==> src/rtl/gray_rx_decoder_pkg.sv <==
// Shared definitions for the Gray-code receive decoder: default widths,
// FSM state encodings and the step classification produced per sample.
package gray_rx_decoder_pkg;

  localparam int unsigned GRAY_W_DEF = 3;
  localparam int unsigned POS_W_DEF  = 8;

  typedef enum logic [1:0] {
    ST_ACQ   = 2'd0,
    ST_TRACK = 2'd1,
    ST_FAULT = 2'd2
  } state_e;

  typedef enum logic [1:0] {
    DELTA_NONE = 2'd0,
    DELTA_UP   = 2'd1,
    DELTA_DOWN = 2'd2,
    DELTA_JUMP = 2'd3
  } delta_e;

endpackage : gray_rx_decoder_pkg

==> src/rtl/gray_rx_decoder_gray2bin.sv <==
// Purely combinational Gray-to-binary converter.
// Each binary bit is the XOR of all Gray bits at or above its position.
module gray2bin #(
  parameter int unsigned W = 3
) (
  input  logic [W-1:0] gray_i,
  output logic [W-1:0] bin_o
);

  for (genvar i = 0; i < W; i++) begin : g_bit
    assign bin_o[i] = ^gray_i[W-1:i];
  end

endmodule : gray2bin

==> src/rtl/gray_rx_decoder.sv <==
// Gray-code position receiver: converts the sampled code to binary, classifies
// each change as up/down/jump and tracks a signed position with wrap pulses.
module gray_rx_decoder
  import gray_rx_decoder_pkg::*;
#(
  parameter int unsigned W     = GRAY_W_DEF,
  parameter int unsigned POS_W = POS_W_DEF
) (
  input  logic             clk,
  input  logic             reset,
  input  logic             sample_en,
  input  logic [W-1:0]     gray_in,
  input  logic             clr_pos,
  output logic [W-1:0]     bin_out,
  output logic [POS_W-1:0] pos,
  output logic             dir_up,
  output logic             step,
  output logic             err,
  output logic             wrap,
  output logic             locked
);

  localparam logic [W-1:0]     CODE_ONE = W'(1);
  localparam logic [W-1:0]     CODE_MAX = '1;
  localparam logic [POS_W-1:0] POS_ONE  = POS_W'(1);

  state_e             state_q;
  logic [W-1:0]       bin_out_q;
  logic [POS_W-1:0]   pos_q;
  logic               dir_up_q;
  logic               step_q;
  logic               err_q;
  logic               wrap_q;
  logic               locked_q;

  logic [W-1:0]       cur_bin;
  logic [W-1:0]       code_diff;
  delta_e             delta_d;
  logic               wrap_d;
  logic [POS_W-1:0]   pos_up_d;
  logic [POS_W-1:0]   pos_dn_d;

  gray2bin #(
    .W (W)
  ) u_gray2bin (
    .gray_i (gray_in),
    .bin_o  (cur_bin)
  );

  assign code_diff = cur_bin - bin_out_q;
  assign pos_up_d  = pos_q + POS_ONE;
  assign pos_dn_d  = pos_q - POS_ONE;

  // Modular difference against the last accepted code decides the step type;
  // a wrap is an up step leaving the top code or a down step leaving zero.
  always_comb begin
    // NOTE: every always_comb output gets a default first so no path can
    // leave it unassigned and infer a latch.
    delta_d = DELTA_JUMP;
    wrap_d  = 1'b0;
    if (code_diff == '0) begin
      delta_d = DELTA_NONE;
    end else if (code_diff == CODE_ONE) begin
      delta_d = DELTA_UP;
      wrap_d  = (bin_out_q == CODE_MAX);
    end else if (code_diff == CODE_MAX) begin
      delta_d = DELTA_DOWN;
      wrap_d  = (bin_out_q == '0);
    end
  end

  always_ff @(posedge clk) begin
    // NOTE: non-blocking assignments so every register here samples the
    // pre-edge values, independent of statement order.
    if (reset) begin
      state_q   <= ST_ACQ;
      bin_out_q <= '0;
      pos_q     <= '0;
      dir_up_q  <= 1'b0;
      step_q    <= 1'b0;
      err_q     <= 1'b0;
      wrap_q    <= 1'b0;
      locked_q  <= 1'b0;
    end else begin
      step_q <= 1'b0;
      err_q  <= 1'b0;
      wrap_q <= 1'b0;

      if (sample_en) begin
        bin_out_q <= cur_bin;
        unique case (state_q)
          ST_ACQ: begin
            state_q  <= ST_TRACK;
            locked_q <= 1'b1;
          end

          ST_TRACK: begin
            unique case (delta_d)
              DELTA_UP: begin
                pos_q    <= pos_up_d;
                dir_up_q <= 1'b1;
                step_q   <= 1'b1;
                wrap_q   <= wrap_d;
              end
              DELTA_DOWN: begin
                pos_q    <= pos_dn_d;
                dir_up_q <= 1'b0;
                step_q   <= 1'b1;
                wrap_q   <= wrap_d;
              end
              DELTA_JUMP: begin
                err_q    <= 1'b1;
                state_q  <= ST_FAULT;
                locked_q <= 1'b0;
              end
              default: ;
            endcase
          end

          ST_FAULT: begin
            // A clean step only re-locks; the position is not trusted yet.
            unique case (delta_d)
              DELTA_UP, DELTA_DOWN: begin
                dir_up_q <= (delta_d == DELTA_UP);
                state_q  <= ST_TRACK;
                locked_q <= 1'b1;
              end
              DELTA_JUMP: begin
                err_q <= 1'b1;
              end
              default: ;
            endcase
          end

          default: begin
            state_q  <= ST_ACQ;
            locked_q <= 1'b0;
          end
        endcase
      end

      // Clearing wins over a same-cycle step; the step pulses still report it.
      if (clr_pos) begin
        pos_q <= '0;
      end
    end
  end

  assign bin_out = bin_out_q;
  assign pos     = pos_q;
  assign dir_up  = dir_up_q;
  assign step    = step_q;
  assign err     = err_q;
  assign wrap    = wrap_q;
  assign locked  = locked_q;

endmodule : gray_rx_decoder
==> config.mk <==
export PLATFORM = ihp-sg13g2
export DESIGN_NAME = gray_rx_decoder
export DESIGN_NICKNAME = d
export VERILOG_FILES = /design/src/rtl/gray_rx_decoder_pkg.sv /design/src/rtl/gray_rx_decoder_gray2bin.sv /design/src/rtl/gray_rx_decoder.sv
export SDC_FILE = /design/constraint.sdc
export NUM_CORES = 1
export LEC_CHECK = 0
export BUFFER_PORTS_ARGS = -buffer_cell sg13g2_buf_2
export CORE_MARGIN = 22
export CORE_UTILIZATION = 50
export DETAILED_ROUTE_END_ITERATION = 10
export PLACE_DENSITY = 0.71
export RECOVER_POWER = 100
export SYNTH_ARGS = -nofsm -noshare
export SYNTH_HDL_FRONTEND = slang
export SYNTH_SLANG_ARGS = --single-unit
==> constraint.sdc <==
create_clock -name clk -period 1.92 [get_ports clk]
set_clock_uncertainty 0.1 [all_clocks]
set_input_delay 0 -clock clk [delete_from_list [all_inputs] [get_ports clk]]
set_output_delay 0 -clock clk [all_outputs]
set_load 0.005 [all_outputs]
==> metrics.csv, run 1 <==
metric,value,unit
maxSlewViolCount,0,
yosys.area_share.simple,26.95,%
rsz0062_at_grt,false,
insertion_delay,190,ps
p_int,0.0006402,W
arrival,1780,ps
tns,0,ps
first_global_vias,1243,
vias,1310,
end_kind,register,
instances_no_fill,217,
grt_max_degree,9,
finalCritPeriodShare,94.13,%
die_width,115.3,microns
cts_buffers,5,
die_y,115.3,microns
areaGrowthSynthToFinish,10.58,%
dr.pass1.iters,4,
max_stage_delay,350,ps
clock_path_buffers,2,
h-tree-depth,2,
synth_comb_area_leader,simple AND/OR/NAND/NOR gates,
syn_inst,167,
status,"complete, no violations",
drc,0,
cts_resized,0,
avgRoutedWirePerCell,21.12,microns
ir_worst_vdd,0.002614,V
yosysTopAreaCell,dfrbpq_1,
routed_via_density,6.037,
taps,0,
setup_viol,0,
dp.cells,206,
clkPwrFrac,24.0,%
portBuffers,22,
crit_type,input port to register,
ios,23,
coreArea,4834,sq um
drt-total-wl,4584,microns
min_path_type,input port to register,
yosys-top-cells-area,"dfrbpq_1, a21oi_1, mux2_1",
swShare,19.81,%
rows,18,
worst_ep_required_time,1890,ps
ant_nets,0,
dieArea,13280,sq um
overflow,0,
relSlewSlack,86.83,%
p_seq_share,62.1,%
synthDistinctLibCells,33,
worstMarginPinSlew,330.1,ps
synth_seq_cells,17,
cp_slowest_cell,dlygate4sd3_1,
hold_violations,0,
clkSlewWorstSetupHoldPaths,40,ps
drive_above_1_share,6.452,%
postCtsSetupRepairBufs,0,
cts_root_buf,buf_4,
clock_sinks,17,
drtIter0Drc,73,
p_leak,135.4,nW
cts_tree,done,
dp_hpwl,3671,microns
combinationalPowerShare,13.8,%
maxCapViolCount,0,
p_per_area,284.5,nW/um^2
worst-path-buf-inv,4,
globalplace.congestion,0.4929,
antenna_found_initial,0,
hold_buffers,3,
fanout_violations,0,
synth_compound_gate_area_share,15.44,%
grtUsageTotal,4.831,%
cp-start-kind,input port,
worstPathMaxFanout,8,
nets,223,
synthMuxAreaShare,10.29,%
antenna_cells,0,
start_util,52.52,%
grt_pass1_wl,7423,microns
crit_family,buffers and inverters,
fmax,0.5533,GHz
p_sw,0.0001582,W
yosysSeqAreaShare,32.81,%
synth_top_cell_area_share,32.81,%
netlist_area,2538,sq um
ys_warn_count,1,
syn_area_per_cell,15.20,sq um
synth_xor_area_share,2.859,%
fin_crit,1807,ps
cp_cell_sequence,"dlygate4sd3_1, buf_1, buf_1, or2_1, o21ai_1, o21ai_1, buf_2, a21o_1, a21oi_1, mux2_1",
[registers in the layout, indices dropped and copies added (netlist names)]
name,flops
step,1
wrap,1
state_q,1
pos,8
dir_up,1
err,1
bin_out,3
locked,1
[cells by family after synthesis]
| family | count (synthesis) |
|---|---|
| xor+xnor | 5 |
| mux | 12 |
| simple gates | 75 |
| buf+inv | 19 |
| compound gates | 38 |
| other cells | 1 |
| flops | 17 |
[path summary, 6_finish.rpt]
kind	slack [ps]	endpoint	cells past startpoint	start
worst max-delay path	110	pos[5]	10	gray_in[2]
worst min-delay path	20	bin_out[0]	4	gray_in[0]
worst max register to register	260	pos[5]	8	bin_out[2]
worst min register to register	230	dir_up	2	dir_up
[final cells by class]
cell class                      instances  area [sq um]
Inverter                                6         32.66
Fill cell                             284          2027
Clock inverter                          3         16.33
Timing Repair Buffer                   39         321.1
Multi-Input combinational cell        130          1408
Tie cell                               17         123.4
Clock buffer                            5         72.58
Sequential cell                        17         832.8
[synth_stat cells]
master	count
a21o_1	8
a21oi_1	18
a21oi_2	1
a221oi_1	2
a22oi_1	1
and2_1	10
and3_1	3
and4_1	2
buf_1	1
buf_16	1
buf_2	2
buf_4	3
buf_8	6
dfrbpq_1	17
inv_1	6
mux2_1	8
mux2_2	2
mux4_1	2
nand2_1	6
nand2b_1	3
nand3_1	4
nand4_1	4
nor2_1	20
nor2b_1	5
nor2b_2	1
nor3_1	5
nor4_1	4
o21ai_1	8
or2_1	5
or3_1	3
tiehi	1
xnor2_1	3
xor2_1	2
[cell usage in the layout, fill, tap and decap left out, types with 6 or more instances in the layout]
| master | n |
|---|---|
| a21o_1 | 8 |
| mux2_1 | 9 |
| buf_2 | 6 |
| a21oi_1 | 18 |
| nand2_1 | 6 |
| buf_1 | 30 |
| and2_1 | 10 |
| inv_1 | 9 |
| tiehi | 17 |
| dfrbpq_1 | 17 |
| nor2_1 | 20 |
| o21ai_1 | 8 |
[worst min-delay path, delay by kind of cell]
family | cells | cell delay [ps]
buffers and inverters | 1 | 90
AND/OR/NAND/NOR | 1 | 30
AO/OA/AOI/OAI | 1 | 80
XOR/XNOR | 1 | 70
[power groups by stage]
stage,sequential (W),clock (W),combinational (W)
detailed placement,0.000502,0,0.000107
global placement,0.000501,0,0.000104
CTS,0.000496,0.000198,0.000112
global route,0.000496,0.000215,0.000122
finish,0.000496,0.000192,0.000110
floorplan,0.000500,0,0.0000947
[per-stage QoR]
stage	hold WS (ps)	utilization (%)	instance area, sq um	power [W]	setup WS [ps]
2_1_floorplan	-28.77	-	2654	0.0005950	498.8
3_3_place_gp	48.08	55.89	2702	0.0006054	356.8
3_5_place_dp	55.25	55.89	2702	0.0006093	308.8
4_1_cts	16.25	58.75	2840	0.0008052	174.4
5_1_grt	21.54	58.07	2807	0.0008331	39.65
6_report	16.30	58.07	2807	0.0007985	112.7
[per-layer routing]
metal   GRT usage (%)  wire, microns  up-vias
Metal4              0            170        0
Metal3          7.658           2012       43
Metal2          12.25           2400      589
Metal5              0              0        -
Metal1              -              -      678
Note: power is estimated with default switching activity, not from simulation.
==> run 2: changes to the inputs <==
--- a/config.mk
+++ b/config.mk
@@ -6,7 +6,6 @@
 export NUM_CORES = 1
 export LEC_CHECK = 0
 export BUFFER_PORTS_ARGS = -buffer_cell sg13g2_buf_2
-export CORE_MARGIN = 22
 export CORE_UTILIZATION = 50
 export DETAILED_ROUTE_END_ITERATION = 10
 export PLACE_DENSITY = 0.71
==> run 2 against run 1 <==
Compared with the run above: sequential power is essentially flat; via count down 3.1%; clock-buffer cell count is the same; final cell count increased by 0.46%; non-clock buffer count is 1 higher; core utilization increased by 0.58 points; largest power group unchanged.
==> metrics.csv, run 2 (synthesis results as in run 1) <==
metric,value,unit
worstMarginPinSlew,335.4,ps
fanout_violations,0,
power,0.0008018,W
finalCritPeriodShare,91.28,%
fmax,0.5706,GHz
hold_violations,0,
taps,0,
drtIter0Drc,94,
arrival,1730,ps
die_width,106.3,microns
ant_nets,0,
cts_tree,done,
cts_buffers,5,
coreArea,4801,sq um
portBuffers,22,
wl_metal2,2409,microns
pre_cts_slack,268.3,ps
grtUsageTotal,6.328,%
relSlewSlack,86.62,%
dp_hpwl,3619,microns
maxSlewViolCount,0,
avgRoutedWirePerCell,21.33,microns
drive_above_1_share,5.505,%
vias,1270,
setup_ws,167.5,ps
clock_sinks,17,
utilization,58.65,%
fin_crit,1753,ps
clkSlewWorstSetupHoldPaths,50,ps
ios,23,
min_path_type,input port to register,
worst_ep_required_time,1900,ps
status,"complete, no violations",
overflow,0,
cp-start-kind,input port,
dr.pass1.iters,4,
crit_type,input port to register,
routed-wl-metal4,201,microns
drt-total-wl,4651,microns
p_leak,130.9,nW
antenna_found_initial,0,
final_cell_mix,"buf_1, nor2_1, a21oi_1, dfrbpq_1, tiehi",
die_y,106.3,microns
rsz0062_at_grt,false,
metal3_length,2040,microns
nFillCells,290,
dieArea,11290,sq um
r2r_start,bin_out[2],
areaGrowthSynthToFinish,10.94,%
cts_root_buf,buf_4,
first_global_vias,1256,
worstHoldPathCells,4,
tns,0,ps
grt_pass1_wl,7689,microns
grt_max_degree,9,
drc,0,
start_util,52.87,%
reg2reg_depth,6,
critPathCapture,pos[5],
h-tree-depth,2,
nets,224,
critPathLaunch,gray_in[2],
end_kind,register,
ir_worst_vdd,0.001021,V
antenna_cells,0,
holdWs,25.69,ps
largest_register_ffs,8,
insertion_delay,190,ps
postCtsSetupRepairBufs,0,
clock_path_buffers,2,
routed_via_density,5.826,
maxCapViolCount,0,
rows,18,
final_common_cell,buf_1,
globalplace.congestion,0.4738,
r2r-end,pos[5],
p_per_area,284.7,nW/um^2
worstPathMaxFanout,8,
setup_viol,0,
reg2reg_slack,250,ps
[run 2: cell count changes in the layout (fill, tap and decap cells not counted)]
cell and delta:
a21oi_1 +1, buf_2 -1, a21oi_2 -1, dlygate4sd3_1 +1, buf_1 +1
[run 2: timing repair]
action                    CTS  global route
gates resized for setup     0             0
hold buffers                4             0
hold endpoints to repair    5             0
[run 2: power breakdown]
part	internal, W	switching (W)
Combinational	0.0000509	0.0000605
Clock	0.000100	0.0000936
Sequential	0.000490	0.00000668
Total	0.000641	0.000161
[run 2: cell type report]
class | instances | area [sq um] | share of cell area (%)
multi-input cells | 130 | 1403 | 49.81
flip-flops and latches | 17 | 832.8 | 29.57
repair buffers | 40 | 335.7 | 11.92
tie cells | 17 | 123.4 | 4.381
clock buffers | 5 | 72.58 | 2.577
inverters | 6 | 32.66 | 1.160
clock inverters | 3 | 16.33 | 0.5799
[run 2: layer usage]
layer,global-route usage [%],vias up,share of wire [%]
Metal1,-,683,-
Metal2,16.78,543,52
Metal3,9.430,44,44
Metal4,0,0,4.3
Metal5,0,-,0
[run 2: critical path, stage by stage]
cell	delay, ps
dlygate4sd3_1	360
buf_1	120
buf_1	140
or2_1	170
mux4_1	200
mux2_1	150
or2_1	200
buf_1	120
a21oi_1	100
mux2_1	170
[run 2: stage by stage]
| stage | cells | cell area [sq um] |
|---|---|---|
| 6_report | 218 | 2816 |
| 2_1_floorplan | 183 | 2654 |
| 5_1_grt | 218 | 2816 |
| 3_5_place_dp | 206 | 2700 |
| 3_3_place_gp | 206 | 2700 |
| 4_1_cts | 218 | 2854 |
[run 2: worst min-delay path by stage]
stage	endpoint	slack [ps]	from
floorplan	locked	-30	sample_en
global placement	bin_out[1]	40	reset
detailed placement	bin_out[1]	50	reset
CTS	bin_out[0]	10	gray_in[0]
global route	bin_out[0]	40	gray_in[0]
finish	bin_out[0]	30	gray_in[0]
==> run 3: changes to the inputs <==
==> constraint.sdc (replaced) <==
create_clock -name clk -period 1.7 [get_ports clk]
set_clock_uncertainty 0.1 [all_clocks]
set_input_delay 0 -clock clk [delete_from_list [all_inputs] [get_ports clk]]
set_output_delay 0 -clock clk [all_outputs]
set_load 0.005 [all_outputs]
==> run 3 against run 2 <==
Compared with the run above: critical path depth did not move; sequential power rose by 13%; final area fell by 0.32%; clock-buffer cell count did not move; hold slack improved by 12 ps; wire length fell by 6.3%; largest power group unchanged; sequential share of layout area rose by 0.096 points; worst setup slack got worse by 42 ps; final cell count did not move; combinational power rose by 11%; highest routed layer unchanged; global-route usage fell by 0.29 points.
==> metrics.csv, run 3 (synthesis results as in run 1) <==
metric,value,unit
status,"complete, no violations",
fin_crit,1574,ps
hold_buffers,3,
fanout_violations,0,
dp_hpwl,3363,microns
nets,224,
crit_family,buffers and inverters,
routed-wl-metal4,134,microns
maxSlewViolCount,0,
cts_buffers,5,
drc,0,
maxCapViolCount,0,
h-tree-depth,2,
dr.pass1.iters,4,
cp_cell_sequence,"dlygate4sd3_1, buf_2, buf_1, nor2b_1, mux2_2, a22oi_1, buf_1, nand4_1, a21oi_1, mux2_1",
arrival,1540,ps
taps,0,
rows,18,
fmax,0.6352,GHz
end_kind,register,
cts_root_buf,buf_4,
ios,23,
p_per_area,321.6,nW/um^2
cts_resized,0,
cp_slowest_cell,dlygate4sd3_1,
largest_register_ffs,8,
antenna_found_initial,0,
wl_metal2,2334,microns
ant_nets,0,
setup_viol,0,
rsz0062_at_grt,false,
r2r_start,bin_out[2],
critPathLaunch,gray_in[2],
cts_tree,done,
grt_max_degree,9,
clock_sinks,17,
areaGrowthSynthToFinish,10.58,%
drive_above_1_share,5.963,%
worst-path-buf-inv,4,
overflow,0,
postCtsSetupRepairBufs,0,
die_y,106.3,microns
vias,1252,
crit_type,input port to register,
avgRoutedWirePerCell,19.99,microns
worstMarginPinSlew,266.9,ps
final_cell_mix,"buf_1, nor2_1, a21oi_1, dfrbpq_1, tiehi",
min_path_type,input port to register,
portBuffers,22,
relSlewSlack,89.35,%
start_util,52.87,%
worstPathMaxFanout,8,
insertion_delay,190,ps
nFillCells,277,
grt_pass1_wl,7466,microns
cp-start-kind,input port,
coreArea,4801,sq um
drtIter0Drc,107,
final_common_cell,buf_1,
drt-total-wl,4357,microns
first_global_vias,1270,
tns,0,ps
setup_ws,125.6,ps
holdCritStartpoint,gray_in[0],
globalplace.congestion,0.4708,
routed_via_density,5.743,
finalCritPeriodShare,92.61,%
metal3_length,1888,microns
dieArea,11290,sq um
clkSlewWorstSetupHoldPaths,40,ps
p_leak,135.0,nW
pre_cts_slack,141.0,ps
ir_worst_vdd,0.002576,V
die_width,106.3,microns
max_stage_delay,340,ps
hold_violations,0,
antenna_cells,0,
clock_path_buffers,2,
crit_top_cell,buf_1,
grtUsageTotal,6.036,%
worst_ep_required_time,1670,ps
run 3: changes by cell type in the layout (fill, tap and decap cells not counted):
cell	change
nor2b_1	+1
mux2_1	-1
dlygate4sd3_1	-1
buf_2	+1
mux2_2	+1
nor2b_2	-1
run 3: power breakdown:
group	internal, W	switching, W
clock network	0.000113	0.000106
logic	0.0000568	0.0000665
registers	0.000553	0.00000686
total	0.000723	0.000179
run 3: final timing paths:
path	end	depth (start not counted)	slack [ps]
worst min register to register	dir_up	2	210
worst max register to register	pos[2]	6	130
worst max-delay path	pos[2]	10	130
worst min-delay path	bin_out[0]	4	40
run 3: worst reg2reg max path, stage by stage (launching register included):
cell,delay [ps]
dfrbpq_1,260
xor2_1,180
mux4_1,250
mux2_1,150
or2_1,200
a21oi_1,120
mux2_1,180
run 3: per-stage QoR:
stage                     area, sq um  hold WS, ps  instances   power, W  util (%)
after floorplan                  2654       -28.77        183  0.0006720         -
after global placement           2707        46.63        207  0.0006837     56.39
after detailed placement         2707        52.03        207  0.0006876     56.39
after CTS                        2845        27.95        218  0.0009106     59.26
after global routing             2807        62.08        218  0.0009454     58.47
final                            2807        37.38        218  0.0009026     58.47
run 3: final cells by class:
| type | count | area [sq um] | share of cell area (%) |
|---|---|---|---|
| sequential | 17 | 832.8 | 29.67 |
| inverter | 6 | 32.66 | 1.164 |
| tie | 17 | 123.4 | 4.396 |
| clock buffer | 5 | 72.58 | 2.586 |
| timing repair buffer | 40 | 328.4 | 11.70 |
| multi-input combinational | 130 | 1401 | 49.90 |
| clock inverter | 3 | 16.33 | 0.5818 |
run 3: routing by layer:
metal   part of all wire (%)  GRT usage, %  vias up
Metal5                     0             0        -
Metal3                    43         9.463       32
Metal1                     -             -      679
Metal2                    54         15.39      541
Metal4                   3.1             0        0
